[src/rtl/bus_region_sequencer.sv]
// 68030 local-bus cycle sequencer: region decode, chip enables, programmable
// wait/ext-ack timing, DSACK port sizing and BERR on timeout or no match.
//
// Ports:
//   sysClk, sysRESETn         clock, async active-low reset
//   cpuASn, cpuRWn, cpuFC     CPU strobe, direction, function code
//   cpuAddrHi                 A[31:32-ADDR_W]
//   extACKn                   per-region external ack (active low)
//   cfgWE, cfgSel, cfgData    table write {ciin, size[1:0], ext, wait}
//   regCEn                    per-region chip enable (active low)
//   cpuDSACKn, dsackOE        DSACK value and its output enable
//   cpuBERRn, cpuCIINn        bus error, cache inhibit (active low)
//   busy                      sequencer not idle
module bus_region_sequencer #(
  parameter int NREG = 4,
  parameter int ADDR_W = 8,
  parameter logic [NREG*ADDR_W-1:0] REG_MATCH = '0,
  parameter logic [NREG*ADDR_W-1:0] REG_MASK = '1,
  parameter int WAIT_W = 4,
  parameter int TO_W = 8,
  parameter logic [TO_W-1:0] TO_LIMIT = '1,
  parameter bit BERR_NOMATCH = 1'b1,
  localparam int SEL_W = (NREG > 1) ? $clog2(NREG) : 1
) (
  input  logic              sysClk,
  input  logic              sysRESETn,
  input  logic              cpuASn,
  input  logic              cpuRWn,
  input  logic [2:0]        cpuFC,
  input  logic [ADDR_W-1:0] cpuAddrHi,
  input  logic [NREG-1:0]   extACKn,
  input  logic              cfgWE,
  input  logic [SEL_W-1:0]  cfgSel,
  input  logic [WAIT_W+3:0] cfgData,
  output logic [NREG-1:0]   regCEn,
  output logic [1:0]        cpuDSACKn,
  output logic              dsackOE,
  output logic              cpuBERRn,
  output logic              cpuCIINn,
  output logic              busy
);

  typedef enum logic [1:0] {
    IDLE = 2'd0,
    WAIT = 2'd1,
    ACK  = 2'd2,
    BERR = 2'd3
  } state_t;

  state_t state, stateNext;

  logic [WAIT_W-1:0] tWait [NREG];
  logic              tExt  [NREG];
  logic [1:0]        tSize [NREG];
  logic              tCiin [NREG];

  logic [SEL_W-1:0]  idx;
  logic              latExt;
  logic [1:0]        latSize;
  logic              latCiin;
  logic [WAIT_W-1:0] waitCnt;
  logic [TO_W-1:0]   toCnt;
  logic              negPhase;

  logic              hitAny;
  logic [SEL_W-1:0]  hitIdx;
  logic              ackNow;
  logic              loadEntry;
  logic              unusedRw;

  assign unusedRw = cpuRWn;

  // Descending scan so the lowest-index hit is the last assignment.
  always_comb begin
    hitAny = 1'b0;
    hitIdx = '0;
    for (int i = NREG - 1; i >= 0; i--) begin
      if (((cpuAddrHi ^ REG_MATCH[i*ADDR_W +: ADDR_W])
           & REG_MASK[i*ADDR_W +: ADDR_W]) == '0) begin
        hitAny = 1'b1;
        hitIdx = SEL_W'(i);
      end
    end
  end

  assign ackNow = latExt ? ~extACKn[idx] : (waitCnt == '0);

  always_ff @(posedge sysClk or negedge sysRESETn) begin
    if (!sysRESETn) begin
      for (int i = 0; i < NREG; i++) begin
        tWait[i] <= '1;
        tExt[i]  <= 1'b0;
        tSize[i] <= 2'b01;
        tCiin[i] <= 1'b1;
      end
    end else if (cfgWE && (int'(cfgSel) < NREG)) begin
      tWait[cfgSel] <= cfgData[WAIT_W-1:0];
      tExt[cfgSel]  <= cfgData[WAIT_W];
      tSize[cfgSel] <= cfgData[WAIT_W+2:WAIT_W+1];
      tCiin[cfgSel] <= cfgData[WAIT_W+3];
    end
  end

  always_ff @(posedge sysClk or negedge sysRESETn) begin
    if (!sysRESETn) begin
      state <= IDLE;
    end else begin
      state <= stateNext;
    end
  end

  always_comb begin
    stateNext = state;
    loadEntry = 1'b0;
    regCEn    = '1;
    cpuDSACKn = 2'b11;
    dsackOE   = 1'b0;
    cpuBERRn  = 1'b1;
    cpuCIINn  = 1'b1;
    unique case (state)
      IDLE: begin
        dsackOE = negPhase;
        if (!cpuASn && cpuFC != 3'b111) begin
          if (hitAny) begin
            stateNext = WAIT;
            loadEntry = 1'b1;
          end else if (BERR_NOMATCH) begin
            stateNext = BERR;
          end
        end
      end
      WAIT: begin
        regCEn[idx] = 1'b0;
        cpuCIINn = ~latCiin;
        if (cpuASn) begin
          stateNext = IDLE;
        end else if (ackNow) begin
          stateNext = ACK;
        end else if (toCnt == '0) begin
          stateNext = BERR;
        end
      end
      ACK: begin
        regCEn[idx] = 1'b0;
        dsackOE = 1'b1;
        unique case (latSize)
          2'b00:   cpuDSACKn = 2'b00;
          2'b10:   cpuDSACKn = 2'b01;
          default: cpuDSACKn = 2'b10;
        endcase
        if (cpuASn) begin
          stateNext = IDLE;
        end
      end
      BERR: begin
        cpuBERRn = 1'b0;
        if (cpuASn) begin
          stateNext = IDLE;
        end
      end
      default: stateNext = IDLE;
    endcase
  end

  assign busy = (state != IDLE);

  always_ff @(posedge sysClk or negedge sysRESETn) begin
    if (!sysRESETn) begin
      idx      <= '0;
      latExt   <= 1'b0;
      latSize  <= 2'b01;
      latCiin  <= 1'b1;
      waitCnt  <= '0;
      toCnt    <= '0;
      negPhase <= 1'b0;
    end else begin
      // One IDLE cycle of driven-high DSACK after a completed cycle.
      negPhase <= (state == ACK) && (stateNext == IDLE);
      if (loadEntry) begin
        idx     <= hitIdx;
        latExt  <= tExt[hitIdx];
        latSize <= tSize[hitIdx];
        latCiin <= tCiin[hitIdx];
        waitCnt <= tWait[hitIdx];
        toCnt   <= TO_LIMIT;
      end else if (state == WAIT) begin
        if (!latExt && waitCnt != '0) begin
          waitCnt <= waitCnt - 1'b1;
        end
        if (toCnt != '0) begin
          toCnt <= toCnt - 1'b1;
        end
      end
    end
  end

endmodule

[config.mk]
export PLATFORM = asap7
export DESIGN_NAME = bus_region_sequencer
export DESIGN_NICKNAME = d
export VERILOG_FILES = /design/src/rtl/bus_region_sequencer.sv
export SDC_FILE = /design/constraint.sdc
export NUM_CORES = 1
export LEC_CHECK = 0
export BUFFER_PORTS_ARGS = -buffer_cell BUFx4_ASAP7_75t_R
export CAP_MARGIN = 25
export CORE_UTILIZATION = 50
export CORNER = TC
export CTS_CLUSTER_SIZE = 8
export DETAILED_ROUTE_END_ITERATION = 6
export PLACE_DENSITY = 0.77
export SYNTH_ARGS = -nofsm -noshare
export SYNTH_HDL_FRONTEND = slang
export SYNTH_SLANG_ARGS = --single-unit
[constraint.sdc]
# times in ps, capacitances in fF
create_clock -name sysClk -period 310 [get_ports sysClk]
set_clock_uncertainty 20 [all_clocks]
set_input_delay 31 -clock sysClk [delete_from_list [all_inputs] [get_ports sysClk]]
set_output_delay 31 -clock sysClk [all_outputs]
set_load 2 [all_outputs]
== After elaboration in Yosys (flattened, before gate mapping) ==
Index checks and enable logic that the tools add are counted.
Word-level totals
  bits in registers: 51
  input bits: 30
  output and inout bits: 10
  word-level logic and storage cells: 91
Cells by class
  add/subtract/negate cells: 2
  magnitude comparators: 2
  equal/unequal tests: 5
  muxes and demuxes: 34
  bitwise operators: 3
  reduce and logical (&&, ||, !) cells: 22
Operators by type and width (count)
  $mux 8: 3
  $bwmux 16: 1
  $logic_not 8->1: 2
  $mux 2: 8
  $mux 4: 4
  $mux 1: 9
  $bwmux 4: 2
  $bwmux 8: 1
  $demux 4 s2: 1
  $reduce_bool 2->1: 4
  $reduce_bool 8->1: 1
  $sub 8x1->8 const B: 1
  $eq 2x2->1 const B: 3
  $logic_not 2->1: 3
  $pmux 2 s3: 1
  $demux 2 s2: 1
  $logic_and 1x1->1: 4
  $logic_not 4->1: 1
  $pmux 2 s2: 1
  $reduce_and 2->1: 2
  $reduce_bool 4->1: 1
  $reduce_or 2->1: 2
  $sub 4x1->4 const B: 1
  $ge 3x3->1 const B: 1
  8 further kinds: 10

== Longest topological paths before layout ==
Gate-level depths: netlist (run 1).
  depth in word-level cells: 7
  depth in mapped cells: 6
  depth with buffers taken out: 4

== Worst setup path after synthesis (run 1) ==
No wires, ideal clock.
  path kind: register -> register
  start: register state[0]
  end: register toCnt[6]
  setup time: 18.8 ps
  arrival time: 215.8 ps
  path slack: 55.4 ps
  stages on the path, launching flop included: 6
  cell sequence: DFFASRHQNx1 BUFx3 INVx2 AND5x1 AND4x1 OR3x1
On the way
  longest elaborated chain between the ends: 4
  elaborated cells between the ends (all ways): 7
  those cells by class: 1 x eq/ne; 2 x mux; 4 x reduce/logical
Ends and longest elaborated chain
  from (decl): line 50  | state_t state, stateNext;
  from (signal assigned): line 108  | state <= stateNext;
  $logic_not 2->1: line 120  | unique case (state)
  $mux 1: line 120
  $reduce_bool 2->1 (no line)
  $reduce_and 2->1 (no line)
  to (signal assigned): line 191  | toCnt <= toCnt - 1'b1;
  to (decl): line 62  | logic [TO_W-1:0] toCnt;
Parallel ways exist; a longest one is shown, timed or not.
A chain may end at the register's enable or synchronous reset.

== Worst setup path in the final report (run 1) ==
  start: register state[0]
  end: output cpuDSACKn[0]
On the way
  longest elaborated chain between the ends: 2
Ends and longest elaborated chain
  $eq 2x2->1: line 120
  $mux 2: line 120
  to (decl): line 36  | output logic [1:0] cpuDSACKn,
No other way between the ends.

==> results of run 1 <==
power by group:
group	internal, mW	switching [mW]
clock network	0.0132	0.0296
registers	0.128	0.0330
logic	0.101	0.0854
total	0.242	0.148
cells by family (layout without fill, tap and decap cells):
kind of cell	Yosys count	after routing	synth area share, %
buffers and inverters	22	73	7.403
AND/OR/NAND/NOR	56	56	24.92
other	1	30	0.1983
XOR/XNOR	4	4	2.908
AO/OA/AOI/OAI	38	38	18.18
flip-flops	27	27	46.40
cell usage after synthesis:
cell and count:
AND5x1 2, DFFASRHQNx1 27, BUFx4f 1, NOR2x2 1
OR5x1 2, AO32x1 1, NAND3x1 2, NAND2x1 7
OR2x2 3, BUFx6f 1, BUFx3 2, XNOR2x2 3
NOR3x1 2, OA21x2 7, OR3x1 12, OR4x1 5
AND3x1 5, INVx1 10, AOI211x1 2, OAI21x1 5
BUFx12f 1, AOI21x1 6, AND2x2 3, OA211x2 1
AND4x1 4, TIEHIx1 1, INVx2 1, AO21x1 14
NOR2x1 8, AO21x2 2, BUFx2 6, XOR2x2 1
timing repair:
item                                   in CTS  in global routing
setup buffers                               1                  0
setup endpoints to repair                   1                  0
hold buffers                               20                  0
endpoints found under the hold margin      38                  0
sequential cells by signal, summed over array words and instances (netlist names), 2 cells and up:
name / count
tWait: 4
latSize: 2
waitCnt: 4
tSize: 2
toCnt: 8
state: 2
final cells by class:
cell class | count | area (um2)
fillers | 211 | 13.56
flip-flops and latches | 27 | 10.24
multi-input cells | 98 | 10.15
repair buffers | 58 | 5.249
well taps | 48 | 1.400
tie cells | 30 | 1.312
inverters | 11 | 0.4957
clock buffers | 4 | 0.2916
through the flow:
stage                     utilization, %  cell area (um2)  hold slack (ps)
final                              68.24            29.13            4.506
after CTS                          68.24            29.13            3.922
after global placement             63.93            27.29            26.17
after floorplan                        -            23.33           -15.67
after global routing               68.24            29.13            2.800
after detailed placement           63.93            27.29            26.79
worst max-delay path, delay by kind of cell, from the launching register on:
kind | cells | cell delay (ps)
AO/OA/AOI/OAI | 1 | 37
buffers and inverters | 3 | 70
flip-flops | 1 | 93
path summary, 6_finish.rpt:
path / end / slack [ps] / cells after the start
min in group asynchronous: toCnt[5] / 10 / 3
min: tWait[12] / 5 / 4
max in group asynchronous: tSize[6] / 194 / 3
min reg2reg: latExt / 37 / 1
max: cpuDSACKn[0] / 7 / 4
max reg2reg: toCnt[0] / 28 / 4
cell usage in the layout (no fill, tap or decap), types with 4 or more instances in the layout:
master / n
AND4x1: 4
TIEHIx1: 30
DFFASRHQNx1: 27
AO21x1: 14
NOR2x1: 8
OA21x2: 7
BUFx2: 24
BUFx3: 6
OR4x1: 5
OR3x1: 12
OAI21x1: 5
NAND2x1: 7
BUFx4: 32
AND3x1: 5
AOI21x1: 6
INVx1: 10
layer usage:
layer / global-route usage, % / routed length, um / up-vias
M7: 0 / 0 / -
M6: 0 / 0 / 0
M5: 3.022 / 26 / 0
M4: 2.014 / 28 / 31
M3: 15.27 / 217 / 107
M2: 12.68 / 129 / 904
M1: - / - / 644
==> metrics.csv, run 1 <==
stage;metric;value;unit
run_status;status;complete, no violations;
global_route;largest net degree at the start of global routing;28;
placed_design;Post-DP HPWL;310.6;um
synth;register area share after synthesis;46.40;%
run;max-capacitance violation count;0;
setup_path;slowest stage cell, crit path;DFFASRHQNx1;
synth;share of the synthesized area in the top cell type;46.40;%
clock_tree;CTS tree;built;
synth;Synth Warn #;1;
clock_tree;Clock transition at path regs;44;ps
synth;top cells by area, synth;DFFASRHQNx1 46%, AO21x1 5.6%, OR3x1 4.8%, OA21x2 3.2%, AOI21x1 3.2%;
timing;final worst slack;7.297;ps
die;Die Span Y;8.642;um
placed_design;Placer Congestion;0.4937;
detailed_routing;# DRC;0;
clock_tree;Num CTS Buffers;3;
synth;synthesis-stage register bit count;27;
pwr;P_leak;20.88;nW
setup_path;CP required;259;ps
placed_design;placed instance count;251;
synth;Unique masters post-synth;32;
setup_path;Setup crit start kind;register;
setup_path;worst-path cell chain;BUFx3 > OA211x2 > INVx1 > BUFx4;
die;Die W;8.642;um
pwr;Power per Cell Area;13380;mW/mm2
die;CORE AREA;42.69;um2
min_path;hold crit path type;input port to register;
layout;Antenna Cells;0;
synth;Mapped Area;22.06;um2
layout;share of cells above drive strength 1;36.84;%
timing;RSZ-0062 raised after global routing;no;
setup_path;WS Path Type;register to output pin;
min_path;min-delay src;cfgSel[1];
timing;setup violators final;0;
die;Ports;40;
synth;synthesized area per cell;0.1491;um2
pwr;total power;0.3898;mW
die;initial core utilization;51.67;%
detailed_routing;WL final;402;um
clock_tree;clock buffer depth;2;
clock_tree;CTS H-tree lvls;1;
timing;relative slew slack;59.86;%
placed_design;post-place setup slack;37.34;ps
timing;Fin. Hold Viols;0;
setup_path;critical path startpoint;state[0];
global_route;vias in the first global route;1580;
pwr;maximum vdd drop;3.326;mV
setup_path;Arr. time, crit path;252;ps
clock_tree;CTS Root Cell;BUFx2;
clock_tree;CTS resizes;0;
detailed_routing;initial DRC count;12;
timing;Setup TNS;0;ps
synth;Gate Count Post-Synth;148;
setup_path;slowest stage delay, CP;93;ps
setup_path;RR Startpoint;state[0];
global_route;global-route wire length before repair;674;um
layout;nets;259;
placed_design;port buffer count;32;
synth;dominant cell type by area after synthesis;DFFASRHQNx1;
timing;worst slew pin tran;128.5;ps
timing;FMAX;3.304;GHz
clock_tree;CTS Sinks;27;
setup_path;CP endpoint kind;output pin;
timing;period utilisation layout;97.65;%
detailed_routing;wire per inst;1.457;um
global_route;overall global routing resource usage;6.819;%
detailed_routing;Pre-antenna DRT Iters;2;
die;Rows;24;
global_route;Congestion Overflow GR;0;
detailed_routing;mean number of vias per cell;6.109;
detailed_routing;Final ANT Viol Nets;0;
detailed_routing;via count;1686;
layout;area grow syn2layout;32.05;%
timing;Tmin final;302.7;ps
setup_path;maximum fanout along the worst path;6;
die;die footprint;74.68;um2
clock_tree;worst skew pair latency;51;ps
timing;Slew Limit Fails;0;
layout;final non-filler cell total;276;
(Power assumes the default switching activity.)
==> run 2: changes to the inputs <==
CTS_BUF_LIST = BUFx16f_ASAP7_75t_R   (was unset)
==> run 2 against run 1 <==
Global-route usage up 0.087 points. Setup slack better by 8.1 ps. Clock-buffer cell count down 1. Highest routed layer unchanged. Non-clock buffer count down 20. Routed wire length unchanged. Utilization down 1.8 points. Hold slack worse by 4.0 ps. Critical path depth unchanged.
==> metrics.csv, run 2 (synthesized netlist as in run 1, its figures left out) <==
stage;metric;value;unit;change
clock_tree;CTS H-tree lvls;1;;unchanged
layout;Fillers;211;;unchanged
layout;multi-input logic area;10.15;um2;unchanged
detailed_routing;M2 Routed Length;130;um;+0.78%
layout;Antenna Cells;0;;unchanged
setup_path;maximum fanout along the worst path;7;;+1
layout;Regs by FF count;toCnt: 8 flops, tWait: 4 flops, waitCnt: 4 flops;;
placed_design;placed instance count;251;;unchanged
placed_design;placed inst area;27.29;um2;unchanged
global_route;Congestion Overflow GR;0;;unchanged
setup_path;R2R cell count;4;;unchanged
detailed_routing;DR WL M4;30;um;+7.1%
clock_tree;Clock transition at path regs;12;ps;-32 ps
clock_tree;CTS Root Cell;BUFx16f;;
setup_path;CP endpoint kind;output pin;;
run;max-capacitance violation count;0;;unchanged
timing;setup violators final;0;;unchanged
die;CORE AREA;42.69;um2;unchanged
layout;Final Instance Area;28.37;um2;-2.6%
timing;FMAX;3.394;GHz;+2.7%
timing;RSZ-0062 raised after global routing;no;;
timing;period utilisation layout;95.04;%;-2.6 points
layout;max reg flops;8;;unchanged
detailed_routing;initial DRC count;15;;+3
timing;worst slew pin tran;101.3;ps;-27.12 ps
placed_design;Post-DP HPWL;310.6;um;unchanged
pwr;Power per Cell Area;15720;mW/mm2;+17%
global_route;overall global routing resource usage;6.906;%;+0.087 points
global_route;global-route wire length before repair;668;um;-0.89%
clock_tree;CTS Sinks;27;;unchanged
detailed_routing;wire length on M3;216;um;-0.46%
timing;WHS;0.5269;ps;-3.979 ps
layout;Seq. cell area;10.24;um2;unchanged
pwr;total power;0.4459;mW;+14%
run_status;status;complete, no violations;;
placed_design;Placer Congestion;0.4937;;unchanged
clock_tree;Num CTS Buffers;3;;unchanged
timing;Fin. Hold Viols;0;;unchanged
global_route;vias in the first global route;1517;;-4.0%
layout;share of cells above drive strength 1;30.29;%;-6.6 points
die;Rows;24;;unchanged
detailed_routing;# DRC;0;;unchanged
min_path;hold crit path type;input port to asynchronous set/reset pin;;
layout;most frequent cells in the layout;32 x BUFx4, 30 x TIEHIx1, 27 x DFFASRHQNx1, 14 x AO21x1, 12 x OR3x1;;
detailed_routing;Pre-antenna DRT Iters;2;;unchanged
layout;area grow syn2layout;28.62;%;
layout;nets;239;;-7.7%
placed_design;port buffer count;32;;unchanged
die;die footprint;74.68;um2;unchanged
timing;relative slew slack;68.33;%;+8.5 points
pwr;P_leak;20.76;nW;-0.58%
detailed_routing;wire per inst;1.570;um;+7.8%
die;Die W;8.642;um;unchanged
detailed_routing;mean number of vias per cell;6.242;;+2.2%
die;Ports;40;;unchanged
clock_tree;worst skew pair latency;38;ps;-13 ps
timing;Setup TNS;0;ps;unchanged
die;Die Span Y;8.642;um;unchanged
setup_path;R2R Setup Slk;35;ps;+6 ps
detailed_routing;WL final;402;um;unchanged
setup_path;Setup crit start kind;register;;
layout;Biggest register;toCnt;;
layout;most common cell after layout, fill and taps aside;BUFx4;;
setup_path;CP required;259;ps;about the same
die;initial core utilization;51.67;%;unchanged
detailed_routing;Final ANT Viol Nets;0;;unchanged
global_route;largest net degree at the start of global routing;28;;unchanged
setup_path;WS Path Type;register to output pin;;
timing;Slew Limit Fails;0;;unchanged
setup_path;Arr. time, crit path;244;ps;-8 ps
layout;final non-filler cell total;256;;-7.2%
timing;Tmin final;294.6;ps;-8.091 ps
clock_tree;CTS tree;built;;
pwr;maximum vdd drop;4.015;mV;+21%
detailed_routing;via count;1598;;-5.2%
clock_tree;clock buffer depth;2;;unchanged
clock_tree;CTS resizes;0;;unchanged
## run 2: cell types whose count changed in the layout (fill, tap and decap cells not counted), sizes merged
cell / delta
INV: +1
BUF: -21
## run 2: critical path: stages (launching register included)
cell	delay [ps]
DFFASRHQNx1	81
INVx1	39
OA211x2	51
INVx1	9
BUFx4	24
## run 2: worst paths after layout
| path | from | endpoint |
|---|---|---|
| max reg2reg | state[0] | toCnt[0] |
| min | sysRESETn | toCnt[2] |
| max in group asynchronous | sysRESETn | tSize[6] |
| max | state[1] | cpuDSACKn[0] |
| min reg2reg | tExt[3] | latExt |
| min in group sysClk | cfgData[2] | tWait[14] |
## run 2: where the power goes
part	total (mW)	internal (mW)	switching [mW]	leakage (nW)
registers	0.166	0.130	0.0360	4.90
logic	0.176	0.0952	0.0809	14.3
clock network	0.104	0.0678	0.0361	1.56
## run 2: area by class of cell
type | instances | area share, %
Timing Repair Buffer | 38 | 13.31
Tap cell | 48 | 4.933
Inverter | 11 | 1.747
Clock inverter | 1 | 0.1542
Tie cell | 30 | 4.625
Sequential cell | 27 | 36.07
Multi-Input combinational cell | 98 | 35.77
Clock buffer | 3 | 3.392
## run 2: metal layers
layer / track usage, % / vias up / share of wire (%)
M7: 0 / - / 0
M6: 0 / 0 / 0
M5: 3.364 / 0 / 6.2
M4: 2.450 / 26 / 7.5
M3: 15.02 / 103 / 54
M2: 12.73 / 865 / 32
M1: - / 604 / -
## run 2: what timing repair did
action                                 CTS  global route
hold buffers                             1             0
endpoints found under the hold margin   27             0
setup buffers                            0             0
## run 2: per-stage QoR
step	utilization (%)	worst slack [ps]
2_1_floorplan	-	55.36
3_3_place_gp	63.93	39.14
3_5_place_dp	63.93	37.34
4_1_cts	66.46	15.37
5_1_grt	66.46	6.001
6_report	66.46	15.39
==> run 3: changes to the inputs <==
CORE_UTILIZATION = 54   (was 50)
PLACE_DENSITY = 0.82   (was 0.77)
clock period = 300 ps   (was 310 ps; I/O delays follow)
==> run 3 against run 2 <==
Flip-flop and latch count is the same. Critical path depth stayed put. Register-to-register slack worse by 15 ps. Sequential power about the same. Clock power hardly changed. Critical path type unchanged. Largest power group unchanged. Highest routed layer unchanged.
==> metrics.csv, run 3 (synthesized netlist as in run 1, its figures left out) <==
stage;metric;value;unit;change
placed_design;port buffer count;32;;unchanged
pwr;Comb pwr share;40.6;%;+1.1 points
layout;most common cell after layout, fill and taps aside;BUFx4;;
placed_design;post-place setup slack;26.50;ps;-10.85 ps
global_route;global-route wire length before repair;663;um;-0.75%
detailed_routing;Pre-antenna DRT Iters;2;;unchanged
clock_tree;worst skew pair latency;37;ps;about the same
global_route;overall global routing resource usage;7.682;%;+0.78 points
timing;Slew Limit Fails;0;;unchanged
min_path;hold crit path type;input port to asynchronous set/reset pin;;
run;max-capacitance violation count;0;;unchanged
setup_path;CP required;250;ps;-9 ps
timing;setup violators final;0;;unchanged
timing;RSZ-0062 raised after global routing;no;;
detailed_routing;via count;1545;;-3.3%
clock_tree;CTS Root Cell;BUFx16f;;
setup_path;maximum fanout along the worst path;7;;unchanged
run_status;status;complete, no violations;;
pwr;Pint;0.3073;mW;+5.0%
timing;final worst slack;11.43;ps;-3.958 ps
pwr;Clock power frac;23.0;%;-0.3 points
global_route;vias in the first global route;1584;;+4.4%
pwr;Sw Ratio;33.91;%;-0.43 points
detailed_routing;mean number of vias per cell;6.035;;-3.3%
detailed_routing;# DRC;0;;unchanged
setup_path;slowest stage cell, crit path;DFFASRHQNx1;;
setup_path;CP endpoint kind;output pin;;
layout;Biggest register;toCnt;;
die;CORE AREA;39.23;um2;-8.1%
timing;Fin. Hold Viols;0;;unchanged
detailed_routing;max layer used;M5;;
layout;nets;241;;+0.84%
pwr;maximum vdd drop;6.491;mV;+62%
die;Rows;23;;-4.2%
clock_tree;clock buffer depth;2;;unchanged
pwr;switching power;0.1577;mW;+3.0%
die;initial core utilization;56.23;%;+4.6 points
timing;FMAX;3.465;GHz;
layout;most frequent cells in the layout;32 x BUFx4, 30 x TIEHIx1, 27 x DFFASRHQNx1, 14 x AO21x1, 12 x OR3x1;;
setup_path;slowest stage delay, CP;78;ps;-3 ps
setup_path;Setup crit start kind;register;;
pwr;sequential group share of total power;36.4;%;-0.8 points
detailed_routing;wire per inst;1.570;um;unchanged
timing;relative slew slack;68.36;%;about the same
detailed_routing;wire length on M3;216;um;unchanged
die;Die Span Y;8.391;um;-2.9%
setup_path;Crit path max-delay family;flip-flops;;
setup_path;worst-path cell chain;INVx1 > OA211x2 > INVx1 > BUFx4;;
global_route;largest net degree at the start of global routing;28;;unchanged
layout;Regs by FF count;toCnt: 8 flops, tWait: 4 flops, waitCnt: 4 flops;;
die;die footprint;70.41;um2;-5.7%
setup_path;worst path bufs/invs;3;;unchanged
clock_tree;CTS tree;built;;
die;Die W;8.391;um;-2.9%
setup_path;WS Path Type;register to output pin;;
timing;worst slew pin tran;101.3;ps;-0.08008 ps
pwr;Power per Cell Area;16320;mW/mm2;+3.9%
die;Ports;40;;unchanged
detailed_routing;M2 Routed Length;124;um;-4.6%
detailed_routing;WL final;402;um;unchanged
timing;period utilisation layout;96.19;%;
layout;Antenna Cells;0;;unchanged
clock_tree;CTS Sinks;27;;unchanged
placed_design;Post-DP HPWL;312.7;um;+0.68%
layout;area grow syn2layout;29.14;%;
detailed_routing;Final ANT Viol Nets;0;;unchanged
detailed_routing;initial DRC count;19;;+4
clock_tree;Num CTS Buffers;3;;unchanged
global_route;Congestion Overflow GR;0;;unchanged
layout;share of cells above drive strength 1;30.95;%;+0.66 points
setup_path;most used cell, CP;INVx1;;
clock_tree;CTS H-tree lvls;1;;unchanged
layout;max reg flops;8;;unchanged
clock_tree;Clock transition at path regs;11;ps;about the same
timing;Setup TNS;0;ps;unchanged
timing;Tmin final;288.6;ps;
placed_design;Placer Congestion;0.5200;;+5.3%
pwr;P_leak;20.98;nW;+1.0%
setup_path;Arr. time, crit path;239;ps;-5 ps
detailed_routing;DR WL M4;34;um;+13%
-- run 3: power by group through the flow --
stage | registers (mW) | logic (mW) | clock network, mW
after floorplan | 0.158 | 0.146 | 0
after global placement | 0.170 | 0.184 | 0
after detailed placement | 0.171 | 0.187 | 0
after CTS | 0.169 | 0.189 | 0.108
after global routing | 0.172 | 0.196 | 0.111
final | 0.169 | 0.189 | 0.107
-- run 3: metal layers --
layer / GRT usage (%) / vias to the layer above
M4: 3.301 / 27
M6: 0 / 0
M3: 17.38 / 82
M7: 0 / -
M1: - / 608
M2: 13.31 / 828
M5: 3.529 / 0
-- run 3: metrics by stage --
step                      instances  power, mW  cell area, um2  hold slack, ps  utilization, %
after floorplan                 177     0.3041           23.33          -16.67               -
after global placement          251     0.3540           27.41           25.12           69.86
after detailed placement        251     0.3584           27.41           25.70           69.86
after CTS                       256     0.4658           28.49           1.144           72.61
after global routing            256     0.4785           28.49          0.5594           72.61
final                           256     0.4650           28.49         0.01799           72.61
-- run 3: worst reg2reg max path, delay by kind of cell, from the launching register on --
kind / cells / stage delay [ps]
flip-flops: 1 / 85
AND/OR/NAND/NOR: 4 / 158
-- run 3: repair_timing --
action / in CTS / in global routing
setup buffers: 0 / 0
gates resized for setup: 0 / 0
endpoints found under the hold margin: 27 / 0
hold buffers: 1 / 0
-- run 3: worst paths after layout --
path                                 start            to  slack (ps)  cells after the start
max in group asynchronous        sysRESETn      tCiin[3]         215                      2
min in group sysClk             cfgData[4]       tExt[3]           1                      2
worst min register to register    tSize[6]    latSize[0]          40                      1
worst min-delay path             sysRESETn      toCnt[6]        0.02                      2
worst max-delay path              state[1]  cpuDSACKn[0]          11                      4
worst max register to register    state[0]      toCnt[0]          20                      4
-- run 3: layout make-up --
| cell class | instances | area [um2] |
|---|---|---|
| fill | 197 | 10.75 |
| sequential | 27 | 10.24 |
| multi-input combinational | 98 | 10.15 |
| timing repair buffer | 40 | 3.951 |
| tap | 46 | 1.341 |
| tie | 30 | 1.312 |
| clock buffer | 3 | 0.9623 |
| inverter | 11 | 0.4957 |
| clock inverter | 1 | 0.04374 |
